--- src/rtl/mem_stage_if.sv ---
// Data-memory port of the Pillar memory-access stage.
// The stage is the master (issues requests); the memory is the slave.
interface mem_stage_if;
  logic        mem_req_o;
  logic        mem_we_o;
  logic [31:0] mem_addr_o;
  logic [31:0] mem_wdata_o;
  logic [3:0]  mem_be_o;
  logic        mem_ack_i;
  logic [31:0] mem_rdata_i;

  modport master (
    output mem_req_o, mem_we_o, mem_addr_o, mem_wdata_o, mem_be_o,
    input  mem_ack_i, mem_rdata_i
  );

  modport slave (
    input  mem_req_o, mem_we_o, mem_addr_o, mem_wdata_o, mem_be_o,
    output mem_ack_i, mem_rdata_i
  );
endinterface

--- src/rtl/mem_stage.sv ---
// Memory-access stage of the Pillar pipeline. Takes one instruction from
// execute, runs a req/ack data-memory transaction for loads and stores,
// passes ALU results straight through and hands a 32-bit write-back value
// to the write stage with a one-cycle strobe. Misalignment, illegal load/
// store widths and memory timeouts park the stage in a sticky error state.
module mem_stage #(
  parameter int TIMEOUT = 16,
  parameter int CNT_W   = 5
) (
  input  logic               clk,
  input  logic               reset,
  input  logic               in_valid_i,
  output logic               in_ready_o,
  input  logic [31:0]        alu_i,
  input  logic [31:0]        rs2_i,
  input  logic [31:0]        pc_i,
  input  logic [31:0]        ir_i,
  mem_stage_if.master        mem,
  output logic [31:0]        wd_o,
  output logic               wd_q_readin_o,
  output logic [31:0]        pc_o,
  output logic [31:0]        ir_o,
  output logic               err_o
);

  localparam logic [6:0] OP_R     = 7'b0110011;
  localparam logic [6:0] OP_I     = 7'b0010011;
  localparam logic [6:0] OP_LOAD  = 7'b0000011;
  localparam logic [6:0] OP_STORE = 7'b0100011;

  typedef enum logic [1:0] {
    S_IDLE = 2'd0,
    S_MEM  = 2'd1,
    S_DONE = 2'd2,
    S_ERR  = 2'd3
  } state_t;

  state_t           r_state;
  logic [CNT_W-1:0] r_cnt;
  logic [31:0]      r_addr;
  logic [31:0]      r_rs2;
  logic [31:0]      r_pc;
  logic [31:0]      r_ir;
  logic [31:0]      r_wd;

  // Load extraction: pick the addressed lane and sign/zero extend.
  function automatic logic [31:0] f_load_ext(input logic [2:0]  f3,
                                             input logic [1:0]  a,
                                             input logic [31:0] d);
    logic [7:0]  b;
    logic [15:0] h;
    case (a)
      2'd0:    b = d[7:0];
      2'd1:    b = d[15:8];
      2'd2:    b = d[23:16];
      default: b = d[31:24];
    endcase
    h = a[1] ? d[31:16] : d[15:0];
    case (f3)
      3'b000:  f_load_ext = {{24{b[7]}}, b};
      3'b001:  f_load_ext = {{16{h[15]}}, h};
      3'b010:  f_load_ext = d;
      3'b100:  f_load_ext = {24'd0, b};
      3'b101:  f_load_ext = {16'd0, h};
      default: f_load_ext = 32'd0;
    endcase
  endfunction

  // Byte enables for the access width at the given lane.
  function automatic logic [3:0] f_be(input logic [2:0] f3, input logic [1:0] a);
    case (f3[1:0])
      2'b00:   f_be = 4'b0001 << a;
      2'b01:   f_be = 4'b0011 << {a[1], 1'b0};
      default: f_be = 4'b1111;
    endcase
  endfunction

  // Store data replicated across lanes so the byte enables select it.
  function automatic logic [31:0] f_wdata(input logic [2:0] f3, input logic [31:0] d);
    case (f3[1:0])
      2'b00:   f_wdata = {4{d[7:0]}};
      2'b01:   f_wdata = {2{d[15:0]}};
      default: f_wdata = d;
    endcase
  endfunction

  // Decode of the instruction being offered by execute.
  logic [6:0] w_opc;
  logic [2:0] w_f3;
  logic       w_is_alu;
  logic       w_is_ld;
  logic       w_is_st;
  logic       w_bad_f3;
  logic       w_misal;

  assign w_opc    = ir_i[6:0];
  assign w_f3     = ir_i[14:12];
  assign w_is_alu = (w_opc == OP_R) || (w_opc == OP_I);
  assign w_is_ld  = (w_opc == OP_LOAD);
  assign w_is_st  = (w_opc == OP_STORE);
  // Loads allow 000/001/010/100/101; stores allow 000/001/010.
  assign w_bad_f3 = w_is_ld ? (w_f3 == 3'b011 || w_f3 == 3'b110 || w_f3 == 3'b111)
                            : (w_f3 > 3'b010);
  assign w_misal  = ((w_f3[1:0] == 2'b01) && alu_i[0]) ||
                    ((w_f3[1:0] == 2'b10) && (alu_i[1:0] != 2'b00));

  // Control FSM with captured instruction, timeout counter and write-back value.
  always_ff @(posedge clk or posedge reset) begin
    if (reset) begin
      r_state <= S_IDLE;
      r_cnt   <= '0;
      r_addr  <= '0;
      r_rs2   <= '0;
      r_pc    <= '0;
      r_ir    <= '0;
      r_wd    <= '0;
    end else begin
      case (r_state)
        S_IDLE: begin
          if (in_valid_i) begin
            r_addr <= alu_i;
            r_rs2  <= rs2_i;
            r_pc   <= pc_i;
            r_ir   <= ir_i;
            r_cnt  <= '0;
            if (w_is_ld || w_is_st) begin
              r_state <= (w_bad_f3 || w_misal) ? S_ERR : S_MEM;
            end else begin
              r_wd    <= w_is_alu ? alu_i : 32'd0;
              r_state <= S_DONE;
            end
          end
        end
        S_MEM: begin
          if (mem.mem_ack_i) begin
            r_wd    <= (r_ir[6:0] == OP_LOAD)
                       ? f_load_ext(r_ir[14:12], r_addr[1:0], mem.mem_rdata_i)
                       : 32'd0;
            r_state <= S_DONE;
          end else if (r_cnt == CNT_W'(TIMEOUT - 1)) begin
            r_state <= S_ERR;
          end else begin
            r_cnt <= r_cnt + CNT_W'(1);
          end
        end
        S_DONE:  r_state <= S_IDLE;
        S_ERR:   r_state <= S_ERR;
        default: r_state <= S_IDLE;
      endcase
    end
  end

  // Outputs decode straight from the state register, so reset clears them at once.
  logic w_req;
  logic w_st;
  assign w_req = (r_state == S_MEM);
  assign w_st  = (r_ir[6:0] == OP_STORE);

  assign in_ready_o      = (r_state == S_IDLE);
  assign wd_q_readin_o   = (r_state == S_DONE);
  assign err_o           = (r_state == S_ERR);
  assign wd_o            = r_wd;
  assign pc_o            = r_pc;
  assign ir_o            = r_ir;

  assign mem.mem_req_o   = w_req;
  assign mem.mem_we_o    = w_req && w_st;
  assign mem.mem_addr_o  = w_req ? {r_addr[31:2], 2'b00} : 32'd0;
  assign mem.mem_be_o    = w_req ? f_be(r_ir[14:12], r_addr[1:0]) : 4'd0;
  assign mem.mem_wdata_o = (w_req && w_st) ? f_wdata(r_ir[14:12], r_rs2) : 32'd0;

endmodule

--- src/flat_wrapper.sv ---
// flat-port wrapper written by rule: the top's interface ports become plain ports
module mem_stage_flat 
#(
  parameter int TIMEOUT = 16,
  parameter int CNT_W   = 5
)
  (clk, reset, in_valid_i, in_ready_o, alu_i, rs2_i, pc_i, ir_i, wd_o, wd_q_readin_o, pc_o, ir_o, err_o, mem_mem_req_o, mem_mem_we_o, mem_mem_addr_o, mem_mem_wdata_o, mem_mem_be_o, mem_mem_ack_i, mem_mem_rdata_i);
  mem_stage_if mem_i ();
  input  logic clk;
  input  logic reset;
  input  logic in_valid_i;
  output logic in_ready_o;
  input  logic [31:0] alu_i;
  input  logic [31:0] rs2_i;
  input  logic [31:0] pc_i;
  input  logic [31:0] ir_i;
  output logic [31:0] wd_o;
  output logic wd_q_readin_o;
  output logic [31:0] pc_o;
  output logic [31:0] ir_o;
  output logic err_o;
  output wire logic [$bits(mem_i.mem_req_o)-1:0] mem_mem_req_o;
  output wire logic [$bits(mem_i.mem_we_o)-1:0] mem_mem_we_o;
  output wire logic [$bits(mem_i.mem_addr_o)-1:0] mem_mem_addr_o;
  output wire logic [$bits(mem_i.mem_wdata_o)-1:0] mem_mem_wdata_o;
  output wire logic [$bits(mem_i.mem_be_o)-1:0] mem_mem_be_o;
  input wire logic [$bits(mem_i.mem_ack_i)-1:0] mem_mem_ack_i;
  input wire logic [$bits(mem_i.mem_rdata_i)-1:0] mem_mem_rdata_i;
  assign mem_mem_req_o = mem_i.mem_req_o;
  assign mem_mem_we_o = mem_i.mem_we_o;
  assign mem_mem_addr_o = mem_i.mem_addr_o;
  assign mem_mem_wdata_o = mem_i.mem_wdata_o;
  assign mem_mem_be_o = mem_i.mem_be_o;
  assign mem_i.mem_ack_i = mem_mem_ack_i;
  assign mem_i.mem_rdata_i = mem_mem_rdata_i;
  mem_stage #(.TIMEOUT(TIMEOUT), .CNT_W(CNT_W)) u_core (.clk(clk), .reset(reset), .in_valid_i(in_valid_i), .in_ready_o(in_ready_o), .alu_i(alu_i), .rs2_i(rs2_i), .pc_i(pc_i), .ir_i(ir_i), .mem(mem_i), .wd_o(wd_o), .wd_q_readin_o(wd_q_readin_o), .pc_o(pc_o), .ir_o(ir_o), .err_o(err_o));
endmodule
--- config.mk ---
export PLATFORM = ihp-sg13g2
export DESIGN_NAME = mem_stage_flat
export DESIGN_NICKNAME = d
export VERILOG_FILES = /design/src/rtl/mem_stage_if.sv /design/src/rtl/mem_stage.sv /design/src/flat_wrapper.sv
export SDC_FILE = /design/constraint.sdc
export NUM_CORES = 1
export LEC_CHECK = 0
export CAP_MARGIN = 20
export CELL_PAD_IN_SITES_DETAIL_PLACEMENT = 1
export CELL_PAD_IN_SITES_GLOBAL_PLACEMENT = 2
export CORE_MARGIN = 20
export CORE_UTILIZATION = 36
export DETAILED_ROUTE_END_ITERATION = 8
export DONT_BUFFER_PORTS = 1
export MAX_ROUTING_LAYER = Metal4
export PLACE_DENSITY = 0.78
export SYNTH_ARGS = -nofsm -noshare
export SYNTH_HDL_FRONTEND = slang
export SYNTH_SLANG_ARGS = --single-unit
--- constraint.sdc ---
create_clock -name clk -period 3.8 [get_ports clk]
set_input_delay 0.76 -clock clk [delete_from_list [all_inputs] [get_ports clk]]
set_output_delay 0.76 -clock clk [all_outputs]
set_load 0.01 [all_outputs]
==> flow_summary.rst, run 1 <==
.. list-table::
   :header-rows: 1

   * - Metric
     - Value
   * - Vias in the first global route
     - about 6400
   * - Leak pwr
     - around 1500 nW
   * - Top cell type by total area after synthesis
     - dfrbpq_1
   * - HPWL after DPL
     - between 30 and 40 mm
   * - Setup Viol. Count Final
     - 0
   * - DRC violation count after routing
     - 0
   * - Reg clk slew, reported paths
     - around 30 ps
   * - Violations in the final reports
     - max-fanout violations
   * - Number of instances in the synthesized netlist
     - approximately 770
   * - Antenna violations before repair
     - 0
   * - Amount of wire on Metal3 after detailed routing
     - around 19 mm
   * - Global-route wire length before repair
     - 56.0 mm
   * - Post-synth top cells
     - dfrbpq_1, mux2_1, a21oi_1
   * - Overflow left after global routing
     - 0
   * - Io pins
     - 333
   * - Post-Syn Area per Cell
     - 19.3 um^2
   * - Pre-antenna DRT Iters
     - 6
   * - Start-to-end type of the worst setup path
     - reg2out
   * - Die width
     - roughly 240 um
   * - Maximum buffer depth of the clock tree
     - 3
   * - Most area-consuming cells after synthesis
     - dfrbpq_1, mux2_1, a21oi_1, and2_1, nand2_1
   * - Final instance count without filler cells
     - 869
   * - Sequential share of the synthesized area
     - between 50 and 60%
   * - Count of buffers added by post-CTS timing repair for setup
     - 0
   * - Slew HR
     - between 70% and 80%
   * - Portion of synthesized cell area occupied by the leading cell type
     - between 50% and 60%
   * - Accumulated negative setup slack
     - 0 ps
   * - Crit. End Element
     - output port
   * - Number of different library cells in the post-synthesis netlist
     - 33
   * - Cell area after layout
     - around 17000 um^2
   * - Seq. cell area
     - between 8000 and 9000 um^2
   * - Pwr dens
     - 444 nW/um^2
   * - Clock buffers created by TritonCTS
     - 49
   * - Number of port buffers
     - 0
   * - Effective utilization at floorplan
     - roughly 37%
   * - Crit Path Max Fanout
     - 8
   * - Ant. Diodes
     - 0
   * - Sink Count
     - between 150 and 200
   * - Synthesis-to-layout area growth
     - 11.8%
   * - Number of placed cells counting well taps
     - ~810
   * - Number of routed nets with antenna violations
     - 0
   * - Number of endpoints with negative hold slack in the final report
     - 0
   * - Vias after detailed routing
     - between 5000 and 6000
   * - Unrepaired setup endpoints after global routing
     - false
   * - # rows
     - 53
   * - Number of storage elements in the synthesis netlist
     - 167
   * - Fraction of layout cells with a size suffix above 1
     - approximately 7.6%
   * - Clock Latency Late Sink
     - between 300 and 400 ps
   * - Count of hold-fix buffers inserted at cts
     - 0
   * - Cell at the root of the clock tree
     - buf_8
   * - Worst hold-check path type
     - reg2reg
   * - Post-detailed-route via-to-cell ratio
     - 6.86
   * - PnR worst setup slack
     - 1240 ps
   * - Number of max-fanout violations in the final report
     - 1
   * - Final wirelength
     - a little over 40 mm
   * - Placement Setup Slack
     - 1250 ps
   * - WL Metal2
     - 20.6 mm
   * - H-tree level count
     - 5
   * - Wire length per cell
     - approximately 46 um
   * - Filler cells
     - 2672
   * - Cell Area, Synth
     - 14900 um^2
   * - Iter 0 DRT Violations
     - around 250
   * - Post-CTS sizing
     - 0
   * - Startpoint types
     - register
   * - Worst IR drop on VDD
     - between 4000 and 5000 uV
   * - Nets@finish
     - between 1000 and 1500
   * - Final Max Slew Viols
     - 0
   * - Leading cell type by number of instances after synthesis
     - dfrbpq_1
   * - Maximum clock frequency
     - around 390 MHz
   * - Number of maximum-capacitance violations
     - 0
   * - Clock tree from TritonCTS
     - built
   * - Gp weighted congestion
     - 0.759
   * - Transition at the pin with the smallest max-transition slack
     - roughly 600 ps
   * - Die Span Y
     - around 240 um
   * - Outcome
     - finished, violations left
   * - Share of the cycle needed by the critical path after routing
     - 67.3%
   * - Metal4 wire length
     - between 700 and 800 um
   * - Area of the die
     - 59100 um^2
   * - CP arrival
     - 1800 ps
   * - Clock Skews
     - roughly 8.1 ps
   * - Crit path time final
     - around 2600 ps
   * - YS warnings
     - 1
   * - Pin count of the biggest net entering global routing
     - 17
   * - Tap cell count
     - 0
   * - Total global routing track utilization
     - between 10% and 20%
   * - CP required
     - 3040 ps
   * - Cell area after placement
     - 15100 um^2
   * - Core area
     - approximately 41000 um^2
   * - Multi-input logic area
     - approximately 6000 um^2
   * - Primary flip-flop cell chosen by synthesis mapping
     - dfrbpq_1
==> cell type report <==
type	count	share of cell area, %
multi-input cells	513	36.0
clock buffers	49	9.05
tie cells	2	0.0874
flip-flops and latches	167	49.2
repair buffers	100	4.37
clock inverters	7	0.229
inverters	31	1.06
==> path summary, 6_finish.rpt <==
kind	start	to	slack (ps)	cells after the start
setup / recovery	u_core.r_state[1]$_DFFE_PP0P_	mem_mem_addr_o[21]	1240	7
hold / removal	u_core.r_cnt[4]$_DFFE_PP0P_	u_core.r_cnt[4]$_DFFE_PP0P_	290	2
setup reg to reg	u_core.r_state[1]$_DFFE_PP0P_	u_core.wd_o[19]$_DFFE_PP0P_	1810	8
hold reg to reg	u_core.r_cnt[4]$_DFFE_PP0P_	u_core.r_cnt[4]$_DFFE_PP0P_	290	2
max in group asynchronous	reset	u_core.ir_o[8]$_DFFE_PP0P_	2220	5
min in group asynchronous	reset	u_core.ir_o[27]$_DFFE_PP0P_	600	1
==> per-stage QoR <==
step	hold slack (ps)	utilization, %	power [W]
floorplan	265	-	0.00505
global placement	281	37.1	0.00553
detailed placement	288	37.1	0.00557
CTS	296	40.9	0.00744
global route	312	40.9	0.00774
finish	293	40.9	0.00738
==> where the power goes <==
part	switching (W)	internal [W]	total (W)
sequential	0.000509	0.00345	0.00396
clock	0.000595	0.00125	0.00185
combinational	0.000807	0.000764	0.00157
==> placed cells by master, fill, tap and decap left out, drive strengths merged <==
cell and count:
dfrbpq 167, buf 149, mux2 139, a21oi 82, nand2 56, nor2 51, and2 50, inv 38
o21ai 31, a22oi 27, nand3 27, a221oi 13, nor2b 13, nor3 6, nand2b 4, nor4 4
nand3b 2, nand4 2, or3 2, tielo 2, or2 1, a21o 1, xnor2 1, and4 1
==> state kept, by name, summed over array words and instances, names as in the netlist <==
name            flops
u_core.ir_o        32
u_core.r_cnt        5
u_core.r_addr      32
u_core.pc_o        32
u_core.r_rs2       32
u_core.wd_o        32
u_core.r_state      2
==> layer usage <==
metal / vias up / track usage, % / share of wire, %
Metal3: 81 / 14.7 / 47
Metal4: 0 / 0.0962 / 1.8
Metal2: 2876 / 20.8 / 51
Metal5: - / - / 0
Metal1: 3005 / - / -
==> critical path: stages (launching register included) <==
cell	delay (ps)
dfrbpq_1	210
nand2b_2	180
inv_4	80
buf_1	200
buf_1	200
buf_1	170
buf_1	200
and2_1	170
==> logic make-up after synthesis <==
family | count (synthesis) | synth area share (%)
simple gates | 219 | 12.6
flops | 167 | 55.1
compound gates | 154 | 10.6
mux | 139 | 17.0
buf+inv | 90 | 4.67
xor+xnor | 1 | 0.0977
other cells | 1 | 0.0489
(Power assumes the default switching activity.)
==> run 2, diff against run 1 <==
Settings changed: CORE_UTILIZATION 36 to 40, PLACE_DENSITY 0.78 to 0.82.
Clock period 3.8 ns to 2.65 ns, I/O delays scaled along.
==> flow_summary.rst, run 2 (same netlist as run 1, synthesis figures left out) <==
.. list-table::
   :header-rows: 1

   * - Metric
     - Value
   * - Commonest non-fill, non-tap cell in the layout
     - dfrbpq_1
   * - Global-route wire length before repair
     - 59.4 mm
   * - CP arrival
     - 1680 ps
   * - Pwr dens
     - 640 nW/um^2
   * - Count of buffers added by post-CTS timing repair for setup
     - 0
   * - Synthesis-to-layout area growth
     - 12.3%
   * - Violations in the final reports
     - max-fanout violations
   * - Smallest hold slack
     - 234 ps
   * - Iter 0 DRT Violations
     - ~350
   * - Start-to-end type of the worst setup path
     - reg2out
   * - Most common cell type on the critical path
     - buf_1
   * - Die width
     - about 230 um
   * - Fraction of layout cells with a size suffix above 1
     - under 10%
   * - Clock network power share
     - 24.8%
   * - Maximum buffer depth of the clock tree
     - 3
   * - Vias in the first global route
     - between 6000 and 7000
   * - Share of power burned in combinational logic
     - a little over a fifth
   * - Number of max-fanout violations in the final report
     - 1
   * - Count of buffering cells on the critical path with inverters included
     - 3
   * - Tap cell count
     - 0
   * - Number of routed nets with antenna violations
     - 0
   * - Crit path time final
     - about 2200 ps
   * - R2R Path End
     - u_core.wd_o[20]$_DFFE_PP0P_
   * - Post-CTS sizing
     - 0
   * - PnR worst setup slack
     - ~440 ps
   * - Pin count of the biggest net entering global routing
     - 17
   * - Area of the die
     - between 50000 and 60000 um^2
   * - Crit Path Max Fanout
     - 8
   * - Clock buffers created by TritonCTS
     - slightly below 50
   * - Post-detailed-route via-to-cell ratio
     - just over 7
   * - Hold worst-path end
     - u_core.r_state[0]$_DFFE_PP0P_
   * - Accumulated negative setup slack
     - 0 ps
   * - DRC violation count after routing
     - 0
   * - Cell depth of the worst flop-to-flop path
     - 8
   * - Sink Count
     - roughly 170
   * - Setup slack of the most critical reg-to-reg path
     - ~800 ps
   * - Clock Skews
     - 11.2 ps
   * - Worst hold-check path type
     - in2reg
   * - Slew HR
     - between 80% and 90%
   * - Effective utilization at floorplan
     - ~40%
   * - Switching Fraction
     - between 20% and 30%
   * - Core area
     - about 36000 um^2
   * - Kind of cell adding the most delay to the critical path
     - simple AND/OR/NAND/NOR gates
   * - Final Max Slew Viols
     - 0
   * - Vias after detailed routing
     - about 6300
   * - Transition at the pin with the smallest max-transition slack
     - slightly below 500 ps
   * - Startpoint types
     - register
   * - CP required
     - 2120 ps
   * - Wire length per cell
     - around 48 um
   * - Number of endpoints with negative hold slack in the final report
     - 0
   * - Reg-to-reg critical path startpoint
     - u_core.r_state[0]$_DFFE_PP0P_
   * - Crit-path slowest cell
     - dfrbpq_1
   * - Crit. End Element
     - output port
   * - Share of total power in sequential cells
     - 53.4%
   * - Die Span Y
     - 233 um
   * - Setup Viol. Count Final
     - 0
   * - Worst-path cell chain
     - nand2b_2, inv_4, and4_1, nand2_1, buf_1, buf_1, nor2_1
   * - H-tree level count
     - 5
   * - Number of port buffers
     - 0
   * - Total global routing track utilization
     - around 14%
   * - Count of hold-fix buffers inserted at cts
     - 0
   * - Number of maximum-capacitance violations
     - 0
   * - Worst IR drop on VDD
     - roughly 6300 uV
   * - Pre-antenna DRT Iters
     - 4
   * - # rows
     - 50
   * - Maximum clock frequency
     - 452 MHz
   * - Worst hold start
     - mem_mem_ack_i
   * - Cell at the root of the clock tree
     - buf_8
   * - Nets@finish
     - just over 1000
   * - Io pins
     - approximately 330
   * - Antenna violations before repair
     - 0
   * - Final wirelength
     - between 40 and 50 mm
   * - Number of instances on the worst hold path
     - 1
   * - Commonest cells after routing, fill and taps aside
     - dfrbpq_1, mux2_1, buf_1, a21oi_1, nand2_1
   * - Critical Path Max Stage Delay
     - 260 ps
   * - Gp weighted congestion
     - between 0.7 and 0.8
   * - Share of the cycle needed by the critical path after routing
     - 83.4%
   * - Overflow left after global routing
     - 0
   * - Placement Setup Slack
     - 681 ps
   * - Clock Latency Late Sink
     - between 300 and 400 ps
   * - Clock tree from TritonCTS
     - built
   * - End-of-flow core utilization
     - a little under half
   * - HPWL after DPL
     - ~34 mm
   * - Power dissipated by switching net loads
     - around 0.0028 W
   * - Internal power component
     - roughly 0.0079 W
   * - Unrepaired setup endpoints after global routing
     - false
   * - Reg clk slew, reported paths
     - 30 ps
   * - Leak pwr
     - about 1300 nW
   * - Outcome
     - finished, violations left
   * - Ant. Diodes
     - 0
run 2: cell count changes in the layout (fill, tap and decap cells not counted), sizes merged:
cell | previous run | this run
buf | 149 | 150
run 2: worst register-to-register path, stage by stage (launching register included):
cell and delay [ps]:
dfrbpq_1 260, nand2b_2 130, inv_4 60, nand4_1 250, nor4_2 440, buf_1 220, buf_1 150, a22oi_1 130
a21oi_2 90
run 2: layout make-up:
cell class	instances	area (um^2)
Timing Repair Buffer	101	802
Clock inverter	7	38.1
Fill cell	2310	19700
Sequential cell	167	8180
Multi-Input combinational cell	513	5970
Inverter	31	176
Clock buffer	49	1500
Tie cell	2	14.5
run 2: per-stage QoR:
| step | instance area (um^2) | power (W) | instances |
|---|---|---|---|
| after floorplan | 14900 | 0.00725 | 772 |
| after global placement | 15100 | 0.00794 | 814 |
| after detailed placement | 15100 | 0.00808 | 814 |
| after CTS | 16700 | 0.0108 | 870 |
| after global routing | 16700 | 0.0112 | 870 |
| final | 16700 | 0.0107 | 870 |
run 2: power groups by stage:
| stage | sequential (W) | clock [W] | combinational (W) |
|---|---|---|---|
| 6_report | 0.00571 | 0.00265 | 0.00233 |
| 5_1_grt | 0.00583 | 0.00279 | 0.00257 |
| 4_1_cts | 0.00574 | 0.00268 | 0.00234 |
| 3_5_place_dp | 0.00575 | 0 | 0.00232 |
| 3_3_place_gp | 0.00572 | 0 | 0.00222 |
| 2_1_floorplan | 0.00542 | 0 | 0.00183 |
run 2: worst max path at each step:
stage | start | endpoint | slack (ps) | cells past startpoint
finish | u_core.r_state[0]$_DFFE_PP0P_ | mem_mem_wdata_o[27] | 440 | 7
global route | u_core.r_state[0]$_DFFE_PP0P_ | mem_mem_wdata_o[4] | 270 | 7
global placement | in_valid_i | u_core.wd_o[23]$_DFFE_PP0P_ | 770 | 8
floorplan | reset | u_core.ir_o[0]$_DFFE_PP0P_ | 470 | 1
detailed placement | in_valid_i | u_core.pc_o[17]$_DFFE_PP0P_ | 680 | 6
CTS | u_core.r_state[0]$_DFFE_PP0P_ | mem_mem_wdata_o[3] | 370 | 7
run 2: per-layer routing:
| layer | share of wire (%) | track usage, % | vias up | routed length, um |
|---|---|---|---|---|
| Metal4 | 2.0 | 0.121 | 0 | 834 |
| Metal1 | - | - | 3007 | - |
| Metal5 | 0 | - | - | 0 |
| Metal2 | 53 | 25.1 | 3122 | 22100 |
| Metal3 | 45 | 15.8 | 125 | 18500 |
==> run 3, diff against run 2 <==
Clock period 2.65 ns to 2.2 ns, I/O delays scaled along.
==> flow_summary.rst, run 3 (same netlist as run 1, synthesis figures left out) <==
.. list-table::
   :header-rows: 1

   * - Metric
     - Value
   * - Count of buffers added by post-CTS timing repair for setup
     - 0
   * - Vias in the first global route
     - about 6700
   * - Transition at the pin with the smallest max-transition slack
     - ~600 ps
   * - Die Span Y
     - roughly 230 um
   * - Global-route wire length before repair
     - roughly 60 mm
   * - HPWL after DPL
     - between 30 and 40 mm
   * - Reg clk slew, reported paths
     - roughly 30 ps
   * - Setup slack of the most critical reg-to-reg path
     - about 410 ps
   * - Final Max Slew Viols
     - 0
   * - Nets@finish
     - around 1000
   * - Ant. Diodes
     - 0
   * - Maximum buffer depth of the clock tree
     - 3
   * - Placement Setup Slack
     - slightly below 400 ps
   * - CP arrival
     - roughly 1600 ps
   * - Tap cell count
     - 0
   * - Crit Path Max Fanout
     - 8
   * - Pin count of the biggest net entering global routing
     - 17
   * - Wire length per cell
     - about 48 um
   * - Clock Latency Late Sink
     - around 380 ps
   * - Switching Fraction
     - between 20% and 30%
   * - Internal power component
     - about 0.0095 W
   * - Share of total power in sequential cells
     - a little over half
   * - CP required
     - about 1800 ps
   * - Start-to-end type of the worst setup path
     - reg2out
   * - Number of placed cells counting well taps
     - approximately 820
   * - Area of the die
     - 54200 um^2
   * - Cell at the root of the clock tree
     - buf_8
   * - Iter 0 DRT Violations
     - between 400 and 500
   * - # rows
     - 50
   * - Synthesis-to-layout area growth
     - 12.7%
   * - Gp weighted congestion
     - ~0.77
   * - Cell depth of the worst flop-to-flop path
     - 8
   * - DRC violation count after routing
     - 0
   * - Violations in the final reports
     - max-fanout violations
   * - Power dissipated by switching net loads
     - roughly 0.0035 W
   * - Commonest cells after routing, fill and taps aside
     - dfrbpq_1, mux2_1, buf_1, a21oi_1, nand2_1
   * - Slew HR
     - around three quarters
   * - Pre-antenna DRT Iters
     - 4
   * - Clock tree from TritonCTS
     - built
   * - Maximum clock frequency
     - a little under 500 MHz
   * - Worst IR drop on VDD
     - between 10000 and 15000 uV
   * - Clock Skews
     - ~13 ps
   * - PnR worst setup slack
     - about 160 ps
   * - Startpoint types
     - register
   * - Post-detailed-route via-to-cell ratio
     - between 7 and 8
   * - Number of port buffers
     - 0
   * - Pwr dens
     - around 770 nW/um^2
   * - Leak pwr
     - around 1300 nW
   * - Number of maximum-capacitance violations
     - 0
   * - Core area
     - 36400 um^2
   * - Worst hold-check path type
     - in2reg
   * - Final instance count without filler cells
     - between 800 and 900
   * - Unrepaired setup endpoints after global routing
     - true
   * - Number of endpoints with negative hold slack in the final report
     - 0
   * - Number of instances on the worst hold path
     - 1
   * - Accumulated negative setup slack
     - 0 ps
   * - Setup Viol. Count Final
     - 0
   * - Die width
     - ~230 um
   * - Overflow left after global routing
     - 0
   * - Commonest non-fill, non-tap cell in the layout
     - dfrbpq_1
   * - Clock network power share
     - 24.7%
   * - Effective utilization at floorplan
     - roughly two fifths
   * - Outcome
     - finished, violations left
   * - Vias after detailed routing
     - roughly 6300
   * - Sink Count
     - between 150 and 200
   * - Total global routing track utilization
     - about 14%
   * - Final wirelength
     - approximately 42 mm
   * - Crit path time final
     - a little over 2000 ps
   * - Antenna violations before repair
     - 0
   * - Share of the cycle needed by the critical path after routing
     - just over 90%
   * - Clock buffers created by TritonCTS
     - 49
   * - Io pins
     - roughly 330
   * - Share of power burned in combinational logic
     - ~22%
   * - Number of max-fanout violations in the final report
     - 1
   * - Fraction of layout cells with a size suffix above 1
     - ~9.2%
   * - Crit. End Element
     - output port
   * - Number of routed nets with antenna violations
     - 0
   * - H-tree level count
     - 5
[run 3: changes by cell type in the layout (fill, tap and decap cells not counted), sizes merged]
cell,previous run,this run
buf,150,157
[run 3: final cells by class]
class / instances / area, um^2
Tie cell: 2 / 14.5
Sequential cell: 167 / 8180
Timing Repair Buffer: 108 / 856
Clock buffer: 49 / 1500
Inverter: 31 / 176
Clock inverter: 7 / 38.1
Fill cell: 2320 / 19600
Multi-Input combinational cell: 513 / 5970
[run 3: repair_timing]
item,in CTS,in global routing
gates resized for setup,0,1
endpoints found under the setup margin,0,12
endpoints found under the hold margin,0,0
hold buffers,0,0
[run 3: worst paths after layout]
check / end / start
min reg2reg: u_core.r_cnt[4]$_DFFE_PP0P_ / u_core.r_cnt[4]$_DFFE_PP0P_
max reg2reg: u_core.wd_o[26]$_DFFE_PP0P_ / u_core.r_state[1]$_DFFE_PP0P_
min: u_core.r_state[0]$_DFFE_PP0P_ / mem_mem_ack_i
max: mem_mem_wdata_o[8] / u_core.r_state[0]$_DFFE_PP0P_
min in group asynchronous: u_core.pc_o[16]$_DFFE_PP0P_ / reset
max in group asynchronous: u_core.r_state[1]$_DFFE_PP0P_ / reset
[run 3: through the flow]
step	util (%)	hold slack, ps	total power (W)	instance area [um^2]
after floorplan	-	265	0.00873	14900
after global placement	41.8	279	0.00960	15200
after global routing	46.0	127	0.0135	16700
after CTS	46.0	132	0.0130	16700
after detailed placement	41.8	286	0.00977	15200
final	46.0	151	0.0129	16700
[run 3: per-layer routing]
metal,GRT usage (%),up-vias,routed length (um)
Metal5,-,-,0
Metal4,0.129,0,829
Metal3,15.9,124,18600
Metal2,25.3,3095,22200
Metal1,-,3031,-
[run 3: power groups by stage]
| stage | combinational [W] | clock, W | sequential (W) |
|---|---|---|---|
| 2_1_floorplan | 0.00220 | 0 | 0.00653 |
| 3_3_place_gp | 0.00271 | 0 | 0.00689 |
| 3_5_place_dp | 0.00283 | 0 | 0.00693 |
| 4_1_cts | 0.00286 | 0.00323 | 0.00691 |
| 5_1_grt | 0.00315 | 0.00338 | 0.00702 |
| 6_report | 0.00286 | 0.00320 | 0.00688 |
[run 3: worst max-delay path, stage by stage (launching register included)]
cell and delay [ps]:
dfrbpq_1 260, nand2b_2 120, inv_4 60, and4_1 140, nand2_1 130, buf_1 140
buf_1 180, a21oi_1 210
